`src/rtl/proj_read_scheduler_if.sv`:
```
// Bundle between proj_read_scheduler and its environment: BX control, source fill levels,
// per-source read addresses and the tagged memory-data qualifiers.
interface proj_read_scheduler_if;
    logic       start;
    logic [2:0] BX;
    logic [5:0] number_in_proj1in;
    logic [5:0] number_in_proj2in;
    logic [5:0] number_in_proj3in;
    logic [5:0] read_add_proj1in;
    logic [5:0] read_add_proj2in;
    logic [5:0] read_add_proj3in;
    logic [1:0] sel;
    logic [5:0] index;
    logic       valid_data;
    logic [2:0] bx_out;
    logic       done;
    logic [2:0] done_bx;
    logic       busy;
    logic       overflow;

    modport master (
        output start, BX, number_in_proj1in, number_in_proj2in, number_in_proj3in,
        input  read_add_proj1in, read_add_proj2in, read_add_proj3in,
        input  sel, index, valid_data, bx_out, done, done_bx, busy, overflow
    );

    modport slave (
        input  start, BX, number_in_proj1in, number_in_proj2in, number_in_proj3in,
        output read_add_proj1in, read_add_proj2in, read_add_proj3in,
        output sel, index, valid_data, bx_out, done, done_bx, busy, overflow
    );
endinterface

```
`src/rtl/proj_read_scheduler.sv`:
```
// Round-robin read scheduler over three projection memories: issues at most one read per
// cycle per BX, tags returning data with its BX and reports drain completion of the prior BX.
module proj_read_scheduler #(
    parameter logic [6:0] MAX_READS   = 7'd100,
    parameter int         MEM_LATENCY = 2
) (
    input logic                  clk,
    input logic                  reset,
    proj_read_scheduler_if.slave bus
);
    localparam int LAST = MEM_LATENCY - 1;

    typedef enum logic [1:0] {IDLE = 2'd0, RUN = 2'd1, STALL = 2'd2} state_t;

    state_t     r_state, w_state_next;

    logic [5:0] w_num  [3];
    logic [5:0] w_base [3];
    logic [2:0] w_pend;
    logic [1:0] w_order [3];
    logic       w_exhaust, w_active, w_grant_v;
    logic [1:0] w_grant_src;
    logic [5:0] w_grant_addr;
    logic [2:0] w_tag;

    logic [5:0] r_cnt  [3];
    logic [5:0] r_radd [3];
    logic [6:0] r_issued;
    logic [1:0] r_last;
    logic [2:0] r_bx;
    logic       r_overflow, r_seen;

    logic       r_iss_v;
    logic [1:0] r_iss_sel;
    logic [5:0] r_iss_idx;
    logic [2:0] r_iss_bx;

    logic       r_pv   [MEM_LATENCY];
    logic [1:0] r_psel [MEM_LATENCY];
    logic [5:0] r_pidx [MEM_LATENCY];
    logic [2:0] r_pbx  [MEM_LATENCY];
    logic       r_dv   [MEM_LATENCY];
    logic [2:0] r_dbx  [MEM_LATENCY];

    logic [1:0] r_hold_sel;
    logic [5:0] r_hold_idx;
    logic [2:0] r_hold_bx, r_hold_dbx;

    function automatic logic [1:0] rr_next(input logic [1:0] s);
        return (s == 2'd2) ? 2'd0 : s + 2'd1;
    endfunction

    assign w_num[0] = bus.number_in_proj1in;
    assign w_num[1] = bus.number_in_proj2in;
    assign w_num[2] = bus.number_in_proj3in;

    // On a start cycle the counters are treated as already cleared, so the first read of the new BX
    // is issued in that same cycle.
    generate
        for (genvar gi = 0; gi < 3; gi++) begin : g_pend
            assign w_base[gi] = bus.start ? 6'd0 : r_cnt[gi];
            assign w_pend[gi] = w_base[gi] < w_num[gi];
        end
    endgenerate

    assign w_exhaust = (r_state == RUN) && (r_issued >= MAX_READS);
    assign w_active  = bus.start || ((r_state == RUN) && !w_exhaust);
    assign w_tag     = bus.start ? bus.BX : r_bx;

    always_comb begin : arbiter
        w_order[0]   = rr_next(r_last);
        w_order[1]   = rr_next(w_order[0]);
        w_order[2]   = r_last;
        w_grant_v    = 1'b0;
        w_grant_src  = 2'd0;
        w_grant_addr = 6'd0;
        for (int j = 2; j >= 0; j--) begin
            if (w_active && w_pend[w_order[j]]) begin
                w_grant_v    = 1'b1;
                w_grant_src  = w_order[j];
                w_grant_addr = w_base[w_order[j]];
            end
        end
    end

    always_comb begin : fsm_next
        w_state_next = r_state;
        if (bus.start) begin
            w_state_next = RUN;
        end else begin
            case (r_state)
                RUN:         if (w_exhaust) w_state_next = STALL;
                IDLE, STALL: w_state_next = r_state;
                default:     w_state_next = IDLE;
            endcase
        end
    end

    always_ff @(posedge clk) begin : control
        if (!reset) begin
            r_state    <= IDLE;
            r_last     <= 2'd2;
            r_issued   <= 7'd0;
            r_bx       <= 3'd0;
            r_overflow <= 1'b0;
            r_seen     <= 1'b0;
            for (int k = 0; k < 3; k++) begin
                r_cnt[k]  <= 6'd0;
                r_radd[k] <= 6'd0;
            end
            r_iss_v   <= 1'b0;
            r_iss_sel <= 2'd0;
            r_iss_idx <= 6'd0;
            r_iss_bx  <= 3'd0;
        end else begin
            r_state <= w_state_next;
            if (bus.start) begin
                r_bx       <= bus.BX;
                r_overflow <= 1'b0;
                r_seen     <= 1'b1;
            end else if (w_exhaust) begin
                r_overflow <= 1'b1;
            end
            for (int k = 0; k < 3; k++) begin
                if (w_grant_v && (w_grant_src == 2'(k))) begin
                    r_cnt[k]  <= w_base[k] + 6'd1;
                    r_radd[k] <= w_base[k];
                end else if (bus.start) begin
                    r_cnt[k] <= 6'd0;
                end
            end
            r_issued <= (bus.start ? 7'd0 : r_issued) + {6'd0, w_grant_v};
            if (w_grant_v) r_last <= w_grant_src;
            r_iss_v   <= w_grant_v;
            r_iss_sel <= w_grant_src;
            r_iss_idx <= w_grant_addr;
            r_iss_bx  <= w_tag;
        end
    end

    // Issue record trails the registered address by MEM_LATENCY cycles; done trails start the same way.
    always_ff @(posedge clk) begin : pipes
        if (!reset) begin
            for (int i = 0; i < MEM_LATENCY; i++) begin
                r_pv[i]   <= 1'b0;
                r_psel[i] <= 2'd0;
                r_pidx[i] <= 6'd0;
                r_pbx[i]  <= 3'd0;
                r_dv[i]   <= 1'b0;
                r_dbx[i]  <= 3'd0;
            end
            r_hold_sel <= 2'd0;
            r_hold_idx <= 6'd0;
            r_hold_bx  <= 3'd0;
            r_hold_dbx <= 3'd0;
        end else begin
            r_pv[0]   <= r_iss_v;
            r_psel[0] <= r_iss_sel;
            r_pidx[0] <= r_iss_idx;
            r_pbx[0]  <= r_iss_bx;
            r_dv[0]   <= bus.start && r_seen;
            r_dbx[0]  <= r_bx;
            for (int i = 1; i < MEM_LATENCY; i++) begin
                r_pv[i]   <= r_pv[i-1];
                r_psel[i] <= r_psel[i-1];
                r_pidx[i] <= r_pidx[i-1];
                r_pbx[i]  <= r_pbx[i-1];
                r_dv[i]   <= r_dv[i-1];
                r_dbx[i]  <= r_dbx[i-1];
            end
            if (r_pv[LAST]) begin
                r_hold_sel <= r_psel[LAST];
                r_hold_idx <= r_pidx[LAST];
                r_hold_bx  <= r_pbx[LAST];
            end
            if (r_dv[LAST]) r_hold_dbx <= r_dbx[LAST];
        end
    end

    assign bus.read_add_proj1in = r_radd[0];
    assign bus.read_add_proj2in = r_radd[1];
    assign bus.read_add_proj3in = r_radd[2];
    assign bus.valid_data       = r_pv[LAST];
    assign bus.sel              = r_pv[LAST] ? r_psel[LAST] : r_hold_sel;
    assign bus.index            = r_pv[LAST] ? r_pidx[LAST] : r_hold_idx;
    assign bus.bx_out           = r_pv[LAST] ? r_pbx[LAST]  : r_hold_bx;
    assign bus.done             = r_dv[LAST];
    assign bus.done_bx          = r_dv[LAST] ? r_dbx[LAST]  : r_hold_dbx;
    assign bus.busy             = (r_state == RUN);
    assign bus.overflow         = r_overflow;
endmodule

```
`src/flat_wrapper.sv`:
```
// flat-port wrapper written by rule: the top's interface ports become plain ports
module proj_read_scheduler_flat 
#(
    parameter logic [6:0] MAX_READS   = 7'd100,
    parameter int         MEM_LATENCY = 2
)
  (clk, reset, bus_start, bus_BX, bus_number_in_proj1in, bus_number_in_proj2in, bus_number_in_proj3in, bus_read_add_proj1in, bus_read_add_proj2in, bus_read_add_proj3in, bus_sel, bus_index, bus_valid_data, bus_bx_out, bus_done, bus_done_bx, bus_busy, bus_overflow);
  proj_read_scheduler_if bus_i ();
  input logic clk;
  input logic reset;
  input wire logic [$bits(bus_i.start)-1:0] bus_start;
  input wire logic [$bits(bus_i.BX)-1:0] bus_BX;
  input wire logic [$bits(bus_i.number_in_proj1in)-1:0] bus_number_in_proj1in;
  input wire logic [$bits(bus_i.number_in_proj2in)-1:0] bus_number_in_proj2in;
  input wire logic [$bits(bus_i.number_in_proj3in)-1:0] bus_number_in_proj3in;
  output wire logic [$bits(bus_i.read_add_proj1in)-1:0] bus_read_add_proj1in;
  output wire logic [$bits(bus_i.read_add_proj2in)-1:0] bus_read_add_proj2in;
  output wire logic [$bits(bus_i.read_add_proj3in)-1:0] bus_read_add_proj3in;
  output wire logic [$bits(bus_i.sel)-1:0] bus_sel;
  output wire logic [$bits(bus_i.index)-1:0] bus_index;
  output wire logic [$bits(bus_i.valid_data)-1:0] bus_valid_data;
  output wire logic [$bits(bus_i.bx_out)-1:0] bus_bx_out;
  output wire logic [$bits(bus_i.done)-1:0] bus_done;
  output wire logic [$bits(bus_i.done_bx)-1:0] bus_done_bx;
  output wire logic [$bits(bus_i.busy)-1:0] bus_busy;
  output wire logic [$bits(bus_i.overflow)-1:0] bus_overflow;
  assign bus_i.start = bus_start;
  assign bus_i.BX = bus_BX;
  assign bus_i.number_in_proj1in = bus_number_in_proj1in;
  assign bus_i.number_in_proj2in = bus_number_in_proj2in;
  assign bus_i.number_in_proj3in = bus_number_in_proj3in;
  assign bus_read_add_proj1in = bus_i.read_add_proj1in;
  assign bus_read_add_proj2in = bus_i.read_add_proj2in;
  assign bus_read_add_proj3in = bus_i.read_add_proj3in;
  assign bus_sel = bus_i.sel;
  assign bus_index = bus_i.index;
  assign bus_valid_data = bus_i.valid_data;
  assign bus_bx_out = bus_i.bx_out;
  assign bus_done = bus_i.done;
  assign bus_done_bx = bus_i.done_bx;
  assign bus_busy = bus_i.busy;
  assign bus_overflow = bus_i.overflow;
  proj_read_scheduler #(.MAX_READS(MAX_READS), .MEM_LATENCY(MEM_LATENCY)) u_core (.clk(clk), .reset(reset), .bus(bus_i));
endmodule
```
`config.mk`:
```
export PLATFORM = asap7
export DESIGN_NAME = proj_read_scheduler_flat
export DESIGN_NICKNAME = d
export VERILOG_FILES = /design/src/rtl/proj_read_scheduler_if.sv /design/src/rtl/proj_read_scheduler.sv /design/src/flat_wrapper.sv
export SDC_FILE = /design/constraint.sdc
export NUM_CORES = 1
export LEC_CHECK = 0
export ABC_AREA = 1
export BUFFER_PORTS_ARGS = -buffer_cell BUFx2_ASAP7_75t_R
export CAP_MARGIN = 20
export CORE_ASPECT_RATIO = 2
export CORE_MARGIN = 0.75
export CORE_UTILIZATION = 60
export CORNER = BC
export DETAILED_ROUTE_END_ITERATION = 16
export GPL_TIMING_DRIVEN = 0
export MAX_ROUTING_LAYER = M5
export PLACE_DENSITY = 0.78
export SLEW_MARGIN = 5
export SYNTH_ARGS = -nofsm -noshare
export SYNTH_HDL_FRONTEND = slang
export SYNTH_SLANG_ARGS = --single-unit
```
`constraint.sdc`:
```
# times in ps, capacitances in fF
create_clock -name clk -period 330 [get_ports clk]
set_input_delay 33 -clock clk [delete_from_list [all_inputs] [get_ports clk]]
set_output_delay 33 -clock clk [all_outputs]
set_load 1 [all_outputs]
```
**Word-level counts from Yosys, hierarchy flattened**

Memory sizes are Yosys's and may differ from the RTL's.
Index checks and enable logic that the tools add are counted.

- Register bits: 39
- Memory bits (writable): 68
- Logic and storage cells: 169
- Memories kept: 8

- Add/sub/neg operators: 6
- Magnitude comparators: 10
- Equal/unequal tests: 9
- Multiplexer cells: 79
- Bitwise logic cells: 26
- Reductions and logical operators: 17

Memory list:

| name | words | width | read ports | clocked after Yosys merged registers in | write ports | RTL line | source |
|---|---|---|---|---|---|---|---|
| u_core.r_cnt | 3 | 6 | 3 | 0 | 3 | proj_read_scheduler.sv:26 | `logic [5:0] r_cnt [3];` |
| u_core.r_radd | 3 | 6 | 3 | 0 | 3 | proj_read_scheduler.sv:27 | `logic [5:0] r_radd [3];` |
| u_core.r_pidx | 2 | 6 | 2 | 0 | 2 | proj_read_scheduler.sv:40 | `logic [5:0] r_pidx [MEM_LATENCY];` |
| u_core.r_dbx | 2 | 3 | 2 | 0 | 2 | proj_read_scheduler.sv:43 | `logic [2:0] r_dbx [MEM_LATENCY];` |
| u_core.r_pbx | 2 | 3 | 2 | 0 | 2 | proj_read_scheduler.sv:41 | `logic [2:0] r_pbx [MEM_LATENCY];` |
| u_core.r_psel | 2 | 2 | 2 | 0 | 2 | proj_read_scheduler.sv:39 | `logic [1:0] r_psel [MEM_LATENCY];` |
| 2 more memories | -- | -- | -- | -- | -- | -- |  |

Operators with widths:

| operator | count |
|---|---|
| 6-bit 2-to-1 mux | 24 |
| 6-bit binary-select mux with 2-bit select | 3 |
| 1-bit 2-to-1 mux | 32 |
| 1-bit bitwise OR | 21 |
| 6-bit by 1-bit adder with 6-bit output (second input constant) | 3 |
| 6-bit < comparator | 3 |
| 2-bit 2-to-1 mux | 9 |
| 3-bit 2-to-1 mux | 6 |
| 3-bit >= comparator (second input constant) | 3 |
| 1-bit logical AND | 9 |
| 2-bit by 3-bit < comparator with 1-bit output (second input constant) | 3 |
| 2-bit NOT with 3-bit output | 3 |
| 2-bit == test (second input constant) | 4 |
| 7-bit by 1-bit adder with 7-bit output | 1 |
| 7-bit >= comparator (second input constant) | 1 |
| 7-bit 2-to-1 mux | 1 |
| 1-bit binary-select mux with 2-bit select | 3 |
| 2-bit by 1-bit adder with 2-bit output (second input constant) | 2 |
| 2-bit by 1-bit == test with 1-bit output (second input constant) | 2 |
| 2-bit zero test | 2 |
| 2-bit case mux with 2 select lines | 1 |
| 2-bit AND reduction | 2 |
| 2-bit OR reduction | 2 |
| 3-bit by 2-bit != test with 1-bit output (second input constant) | 1 |
| other kinds (5) | 6 |

**Logic depth before layout (Yosys ltp)**

Gate-level depths: netlist of run 1.

- Depth after elaboration: 16
- Depth in mapped cells: 18

**Worst setup path before layout of run 1**

Ideal clock, no wire load.

- Path kind: register to register
- From: mem u_core.r_cnt[0][3]
- To: mem u_core.r_radd[0][3]
- Setup time: 11.2 ps
- Data arrival time: 299.8 ps
- Required time: 318.8 ps
- Slack: 19.0 ps
- Cell stages (with the launch flop): 16
- Path buffers: 1
- Period minus slack after synthesis: 311.0 ps
- Cell sequence: DFFHQNx1 NOR2x2 XOR2x1 NAND2x1 NOR2x1 OAI21x1 NAND2x1 NAND3x2 NAND2x2 OAI21x1 OAI21x1 NAND2x2 INVx4 BUFx6f NAND3x1 OAI21x1

RTL lines:

| what | RTL line |
|---|---|
| start: declaration | proj_read_scheduler.sv:26 |
| end: declaration | proj_read_scheduler.sv:27 |

==> results of run 1 <==
kinds of logic (layout without fill, tap and decap cells):
kind of cell,after synthesis,in the layout,share of synthesized area [%]
xor+xnor,16,16,3.30
flops,101,101,37.4
compound gates,155,155,22.6
simple gates,226,226,29.1
buf+inv,104,202,7.61
repair_timing:
action / in CTS / in global routing
pin swaps: 2 / 4
hold buffers: 3 / 0
endpoints found under the setup margin: 24 / 29
endpoints found under the hold margin: 3 / 0
setup buffers: 2 / 20
gates resized for setup: 2 / 3
cloned: 0 / 0
flip-flops by register name, summed over array words and instances, names as in the netlist, 2 cells and up:
register           flops
u_core.r_hold_dbx      3
u_core.r_cnt          18
u_core.r_radd         18
u_core.r_iss_idx       6
u_core.r_bx            3
u_core.r_hold_bx       3
u_core.r_pv            2
u_core.r_hold_idx      6
u_core.r_dbx           5
u_core.r_issued        7
u_core.r_dv            2
u_core.r_hold_sel      2
u_core.r_iss_sel       2
u_core.r_last          2
u_core.r_psel          4
u_core.r_state         2
u_core.r_pidx         12
worst max-delay path, cell delays in order (launching register included):
cell and delay, ps:
DFFHQNx2 52, NOR2x2 21, NAND2x1 10, NAND2x1 10
NAND2x1 8, NOR2x1 8, OAI21x1 14, NAND2x1 18
NAND2x1 10, OAI21x1 26, INVx1 16, AOI21x1 17
NAND2x2 13, NAND2x2 15, NAND2x2 15, BUFx4f 24
NAND2x1 12, OA21x2 16
per-layer routing:
| layer | GRT usage (%) | routed length, um | up-vias |
|---|---|---|---|
| M4 | 2.21 | 69 | 54 |
| M6 | - | 0 | 0 |
| M1 | - | - | 2144 |
| M3 | 27.8 | 905 | 186 |
| M7 | - | 0 | - |
| M5 | 3.80 | 70 | 0 |
| M2 | 18.4 | 424 | 2782 |
stage by stage:
stage / cells / area [um^2] / TNS (ps) / utilization, % / setup WS [ps]
finish: 818 / 91.3 / 0 / 71.2 / 10.5
global route: 818 / 91.3 / 0 / 71.2 / 0.614
CTS: 798 / 89.5 / 0 / 69.8 / 1.59
detailed placement: 777 / 86.3 / -236 / 67.3 / -16.7
global placement: 777 / 86.3 / -142 / 67.3 / -13.5
floorplan: 602 / 78.7 / 0 / - / 19.0
where the power goes:
| part | internal [mW] | switching [mW] |
|---|---|---|
| registers | 0.532 | 0.0253 |
| clock network | 0.128 | 0.175 |
| logic | 0.179 | 0.316 |
| total | 0.840 | 0.516 |
area by class of cell:
cell class / instances / share of cell area [%]
inverter: 77 / 3.87
timing repair buffer: 82 / 6.97
multi-input combinational: 397 / 47.4
clock buffer: 11 / 1.61
tap: 118 / 3.77
buffer: 27 / 2.70
sequential: 101 / 32.3
clock inverter: 5 / 1.31
cell usage in the layout (no fill, tap or decap), drive strengths merged:
cell type  count
AO32           6
OA211          5
NAND2         61
AO21          38
AND2          37
DFFHQN       101
AND3          16
OA221          2
OA21           7
AO22           7
BUF          120
OR2            3
OR3            1
CKINVDC        3
NAND3         22
INV           79
XOR2          11
AOI21         33
OAI21         37
NOR3           5
NOR2          80
AO221          8
OR5            1
XNOR2          5
OAI22         12
path summary, 6_finish.rpt:
path | startpoint | to
setup reg to reg | u_core.r_cnt[0][1] | u_core.r_cnt[2][3]
hold reg to reg | u_core.r_iss_idx[0] | u_core.r_pidx[0][0]
hold / removal | bus_BX[0] | u_core.r_bx[0]
setup / recovery | u_core.r_cnt[0][1] | u_core.r_cnt[2][3]
==> results.txt, run 1 <==
status: completed
number of cells on the worst hold path: 3
GPL Wtd Cong: 0.621
Hold WC Path Type: in2reg
flop2flop setup slack: 10 ps
vias in the first global route: 5294
1st-pass router iterations: 4
clk slew on worst S/H paths: 24 ps
Total GRT Usage: 14.4%
Synth Cell Area: 78.7 um^2
detailed placer's ending HPWL: 1190 um
Max FO, Critical Path: 10
final setup vio count: 0
DR DRC count: 0
nets: 719
fraction of layout cells with a size suffix above 1: 31.9%
Seq cells post-synth: 101
final period utilization: 96.8%
Area Overhead vs Synth: 15.9%
final hold slack: 5.45 ps
CTS tree: built
Fillers: 696
CTS sink cnt: 101
initial DRC count: 86
relative slew slack: 78.3%
skew final: 4.54 ps
Die Height: 17.7 um
CTS H-tree lvls: 3
synth cell count leaders: DFFHQNx1, INVx1, NOR2x1, NAND2x1, AO21x1
Total Power: 1.36 mW
sequential fraction of the synthesis area: 37.4%
Main synth FF type: DFFHQNx1
crit end category: flip-flop
die area: 170 um^2
worst-skew pair later-pin latency: 51 ps
largest net degree at the start of global routing: 19
area of the multi-input gates: 43.3 um^2
cells on worst reg2reg path: 17
Arrival @ worst endpoint: 363 ps
CTS Root Buffer Type: BUFx4
number of I/O pins: 60
slew at the pin closest to its max-slew limit: 69.5 ps
Syn Nets: 626
Synth top area share: 37.4%
Synth Area per Inst: 0.131 um^2
Register Area: 29.5 um^2
core area: 128 um^2
count of pins over their slew limit: 0
Period minus WS final: 320 ps
final hold vios: 0
DRT antenna net count: 0
Gate Count Post-Synth: 602
TritonCTS buffer count: 9
pwr/cell area: 14900 nW/um^2
count leader, synth: DFFHQNx1
top post-synthesis cells by area: DFFHQNx1, NOR2x1, NAND2x1
maxcap violations: 0
CP required: 373 ps
crit path launch type: flip-flop
Core Rows: 59
yosys warns: 1
die width: 9.60 um
vias per cell: 6.32
GRT Residual Overflow: 0
VDD IR max: 0.00605 V
Synth cell types: 36
CTS max path bufs: 2
CP Class: reg2reg
I/O Buffers: 57
ant diodes: 0
drt total wl: 1470 um
Initial Util: 61.4%
asr flop ratio synth: 0%
WL/cell: 1.80 um
leakage: 56.4 nW
first-pass GRT wire length: 2380 um
vias: 5166
RSZ-0062 raised after global routing: no
Synth area leader: DFFHQNx1
Max Clock Freq: 3130 MHz
No activity file was read; power rests on OpenSTA's default activity.
==> run 2: changes to the inputs <==
Settings changed: CORE_UTILIZATION 60 to 64, PLACE_DENSITY 0.78 to 0.83.
Clock period 330 ps to 405 ps, I/O delays scaled along.
==> results.txt, run 2 (same netlist as run 1, synthesis figures left out) <==
RSZ-0062 raised after global routing: no
ant diodes: 0 (unchanged)
Final WS setup: 46.5 ps (+36.1 ps)
final instance area: 89.2 um^2 (-2.2%)
Period minus WS final: 358 ps (+38.9 ps)
status: completed
relative slew slack: 76.8% (-1.4 points)
CP peak stage delay: 58 ps (+6 ps)
Total GRT Usage: 15.1% (+0.71 points)
final core occ: 74.0% (+2.8 points)
slowest CP cell: DFFHQNx1
detailed placer's ending HPWL: 1180 um (-1.2%)
Initial Util: 65.3% (+3.9 points)
WL/cell: 1.82 um (+1.5%)
Hold WC Path Type: in2reg
clk slew on worst S/H paths: 25 ps (about the same)
sw frac: 37.6% (-0.51 points)
Area Overhead vs Synth: 13.3%
initial DRC count: 101 (+17%)
number of I/O pins: 60 (unchanged)
slew at the pin closest to its max-slew limit: 74.2 ps (+4.61 ps)
CP Buf/Inv Count: 2 (unchanged)
count of pins over their slew limit: 0 (unchanged)
worst-skew pair later-pin latency: 51 ps (about the same)
cts-stage hold buffer count: 1 (-2)
maxcap violations: 0 (unchanged)
nets: 697 (-3.1%)
vias: 5081 (-1.6%)
vias per cell: 6.42 (+1.6%)
Total Power: 1.12 mW (-18%)
Fillers: 674 (-3.2%)
sequential power share: 40.6% (-0.5 points)
pwr/cell area: 12500 nW/um^2 (-16%)
postcts setup bufs: 0 (-2)
combinational power share: 34.4% (-2.1 points)
Arrival @ worst endpoint: 397 ps (+35 ps)
CTS sink cnt: 101 (unchanged)
Die Height: 17.2 um (-2.9%)
I/O Buffers: 57 (unchanged)
post-route setup TNS: 0 ps (unchanged)
placed insts: 773 (-0.51%)
vias in the first global route: 5262 (-0.60%)
GPL Wtd Cong: 0.581 (-6.3%)
TritonCTS buffer count: 9 (unchanged)
P_sw: 0.420 mW (-19%)
VDD IR max: 0.00446 V (-26%)
commonest non-fill, non-tap cell in the layout: DFFHQNx1
CTS H-tree lvls: 3 (unchanged)
crit end category: flip-flop
largest net degree at the start of global routing: 19 (unchanged)
fraction of layout cells with a size suffix above 1: 28.9% (-2.9 points)
1st-pass router iterations: 4 (unchanged)
CTS Root Buffer Type: BUFx4
crit path launch type: flip-flop
critical path cell sequence: NOR2x2, XOR2x1, NAND2x1, NOR2x1, OAI21x1, NAND2x1, NAND3x2, NAND2x2, INVx3, NOR2x1, INVx2, AO21x1, OAI21x1, OAI21x1
Max Clock Freq: 2790 MHz (-11%)
placed cell areas: 86.2 um^2 (-0.14%)
CP Class: reg2reg
core area: 121 um^2 (-6.0%)
skew final: 4.56 ps (+0.0247 ps)
CTS tree: built
first-pass GRT wire length: 2390 um (+0.13%)
DR DRC count: 0 (unchanged)
Final Non-Filler Cells: 792 (-3.2%)
CP required: 444 ps (+71 ps)
Core Rows: 57 (-3.4%)
final period utilization: 88.5% (-8.3 points)
DRT antenna net count: 0 (unchanged)
die width: 9.34 um (-2.7%)
GRT Residual Overflow: 0 (unchanged)
pre-CTS setup slack: 48.9 ps (+65.7 ps)
final hold vios: 0 (unchanged)
family with the most delay on the worst path: simple AND/OR/NAND/NOR gates
CTS max path bufs: 2 (unchanged)
drt total wl: 1440 um (-1.7%)
Max FO, Critical Path: 9 (-1)
top flop regs: u_core.r_cnt: 18 flops, u_core.r_radd: 18 flops, u_core.r_pidx: 12 flops
leakage: 54.2 nW (-3.8%)
Clock Power Share: 25.0% (+2.6 points)
die area: 161 um^2 (-5.5%)
most frequent CP cell: OAI21x1
most frequent cells in the layout: DFFHQNx1, BUFx2, INVx1, NOR2x1, NAND2x1
Int Pwr: 0.698 mW (-17%)
final setup vio count: 0 (unchanged)
post_cts resized: 0 (-2)
final hold slack: 11.7 ps (+6.27 ps)
[run 2: cell types whose count changed in the layout (fill, tap and decap cells not counted)]
cell	before	now
AO21x1	37	38
AO21x2	1	0
BUFx24	1	2
BUFx3	24	3
BUFx6f	4	3
CKINVDCx6p67	2	1
DFFHQNx1	97	101
DFFHQNx2	4	0
INVx5	1	0
INVx8	0	1
[run 2: metal layers]
layer	global-route usage, %	routed length [um]
M6	-	0
M2	18.7	412
M4	2.60	72
M3	29.2	886
M7	-	0
M5	4.63	72
[run 2: power by group through the flow]
| stage | Combinational, mW | Clock (mW) | Sequential [mW] |
|---|---|---|---|
| 3_5_place_dp | 0.382 | 0 | 0.470 |
| 2_1_floorplan | 0.330 | 0 | 0.468 |
| 3_3_place_gp | 0.376 | 0 | 0.470 |
| 4_1_cts | 0.383 | 0.279 | 0.455 |
| 5_1_grt | 0.398 | 0.289 | 0.457 |
| 6_report | 0.385 | 0.279 | 0.455 |
[run 2: final timing paths]
kind | cells after the start | slack (ps) | start | end
max | 14 | 47 | u_core.r_cnt[0][3] | u_core.r_cnt[1][3]
min | 3 | 12 | bus_BX[0] | u_core.r_bx[0]
max reg2reg | 14 | 47 | u_core.r_cnt[0][3] | u_core.r_cnt[1][3]
min reg2reg | 1 | 31 | u_core.r_iss_idx[5] | u_core.r_pidx[0][5]
[run 2: cell type report]
class                      count  area [um^2]  area share (%)
clock inverter                 4        0.889           0.997
sequential                   101         29.5            33.0
buffer                        27         2.46            2.76
inverter                      77         3.53            3.95
tap                          114         3.32            3.73
timing repair buffer          60         4.37            4.90
multi-input combinational    397         43.3            48.5
clock buffer                  12         1.91            2.14
[run 2: worst min-delay path: cells and delay by family]
kind	cells	cell delay [ps]
buf+inv	2	22
compound gates	1	14
==> run 3: changes to the inputs <==
Settings changed: CAP_MARGIN 20 to default, CORE_UTILIZATION 64 to 45, PLACE_DENSITY 0.83 to 0.61.
==> results.txt, run 3 (same netlist as run 1, synthesis figures left out) <==
Die Height: 20.2 um (+18%)
RSZ-0062 raised after global routing: no
CTS sink cnt: 101 (unchanged)
most frequent cells in the layout: DFFHQNx1, BUFx2, INVx1, NOR2x1, NAND2x1
final period utilization: 90.8% (+2.3 points)
detailed placer's ending HPWL: 1230 um (+4.1%)
Area Overhead vs Synth: 14.0%
cts-stage hold buffer count: 3 (+2)
worst-skew pair later-pin latency: 52 ps (about the same)
relative slew slack: 77.1% (+0.31 points)
DR DRC count: 0 (unchanged)
CP required: 446 ps (+2 ps)
WL M3: 903 um (+1.9%)
fraction of layout cells with a size suffix above 1: 28.9% (unchanged)
final setup vio count: 0 (unchanged)
vias in the first global route: 5135 (-2.4%)
first-pass GRT wire length: 2420 um (+1.6%)
clk slew on worst S/H paths: 26 ps (about the same)
CP Class: reg2reg
count of pins over their slew limit: 0 (unchanged)
Max Clock Freq: 2720 MHz (-2.5%)
GRT Residual Overflow: 0 (unchanged)
CTS tree: built
vias: 5015 (-1.3%)
Max FO, Critical Path: 9 (unchanged)
GPL Wtd Cong: 0.565 (-2.8%)
skew final: 4.89 ps (+0.328 ps)
Period minus WS final: 368 ps (+9.28 ps)
1st-pass router iterations: 3 (-1)
M4 wire length: 53 um (-26%)
I/O Buffers: 57 (unchanged)
pwr/cell area: 12000 nW/um^2 (-4.3%)
VDD IR max: 0.00339 V (-24%)
crit path launch type: flip-flop
DRT antenna net count: 0 (unchanged)
crit end category: flip-flop
placed cell areas: 86.9 um^2 (+0.81%)
Register Area: 29.5 um^2 (unchanged)
slew at the pin closest to its max-slew limit: 73.2 ps (-0.977 ps)
drt total wl: 1500 um (+4.0%)
Total GRT Usage: 11.3% (-3.9 points)
vias per cell: 6.15 (-4.2%)
leakage: 53.7 nW (-0.95%)
M2 wire length: 486 um (+18%)
Hold WC Path Type: in2reg
final instance area: 89.7 um^2 (+0.56%)
maxcap violations: 0 (unchanged)
Fillers: 972 (+44%)
commonest non-fill, non-tap cell in the layout: DFFHQNx1
TritonCTS buffer count: 9 (unchanged)
status: completed
CTS Root Buffer Type: BUFx4
core area: 174 um^2 (+44%)
die width: 10.9 um (+16%)
Core Rows: 69 (+21%)
initial DRC count: 122 (+21%)
WL/cell: 1.84 um (+0.96%)
area of the multi-input gates: 43.3 um^2 (unchanged)
post_cts resized: 0 (unchanged)
CTS H-tree lvls: 3 (unchanged)
ant diodes: 0 (unchanged)
top flop regs: u_core.r_cnt: 18 flops, u_core.r_radd: 18 flops, u_core.r_pidx: 12 flops
number of I/O pins: 60 (unchanged)
Arrival @ worst endpoint: 408 ps (+11 ps)
CTS max path bufs: 2 (unchanged)
postcts setup bufs: 0 (unchanged)
post-route setup TNS: 0 ps (unchanged)
die area: 219 um^2 (+37%)
nets: 697 (unchanged)
final hold vios: 0 (unchanged)
Initial Util: 45.2% (-20 points)
largest net degree at the start of global routing: 22 (+3)
==> run 3: routing by layer <==
metal / vias up / global-route usage (%) / share of wire [%]
M1: 2100 / - / -
M2: 2732 / 14.4 / 32
M3: 140 / 21.9 / 60
M4: 43 / 1.69 / 3.5
M5: 0 / 3.16 / 3.9
M6: 0 / - / 0
M7: - / - / 0
==> run 3: through the flow <==
step           power, mW  util, %  setup WS, ps  instances  hold WS (ps)
3_5_place_dp       0.855     49.9          41.1        797          33.0
4_1_cts             1.08     51.5          39.3        816          10.5
2_1_floorplan      0.798        -          91.7        602          32.8
6_report            1.08     51.5          37.2        816          11.9
5_1_grt             1.11     51.5          25.3        816          8.71
3_3_place_gp       0.850     49.9          46.5        797          33.0
==> run 3: layout make-up <==
class	instances	area share (%)
tap	138	4.49
inverter	77	3.93
multi-input combinational	397	48.2
timing repair buffer	60	4.88
buffer	27	2.75
sequential	101	32.8
clock buffer	9	1.02
clock inverter	7	1.87
==> run 3: worst paths after layout <==
path,from,to,slack [ps],cells past startpoint
max,u_core.r_cnt[0][3],u_core.r_cnt[1][4],37,14
min,bus_BX[1],u_core.r_bx[1],12,3
max reg2reg,u_core.r_cnt[0][3],u_core.r_cnt[1][4],37,14
min reg2reg,u_core.r_dv[0][0],u_core.r_dv[0][1],32,1
==> run 3: where the power goes <==
part           internal [mW]  leakage, nW  switching, mW
sequential             0.434         16.5         0.0208
combinational          0.130         35.7          0.254
clock                 0.0763         1.56          0.161
total                  0.640         53.7          0.436
==> run 3: worst max-delay path, stage by stage (launching register included) <==
cell      delay [ps]
DFFHQNx1          58
NOR2x2            27
XOR2x1            24
NAND2x1           12
NOR2x1             9
OAI21x1           21
NAND2x1           17
NAND3x2           23
NAND2x2           18
INVx3             18
NOR2x1            27
INVx2             15
AO21x1            31
OAI21x1           30
OAI21x1           14
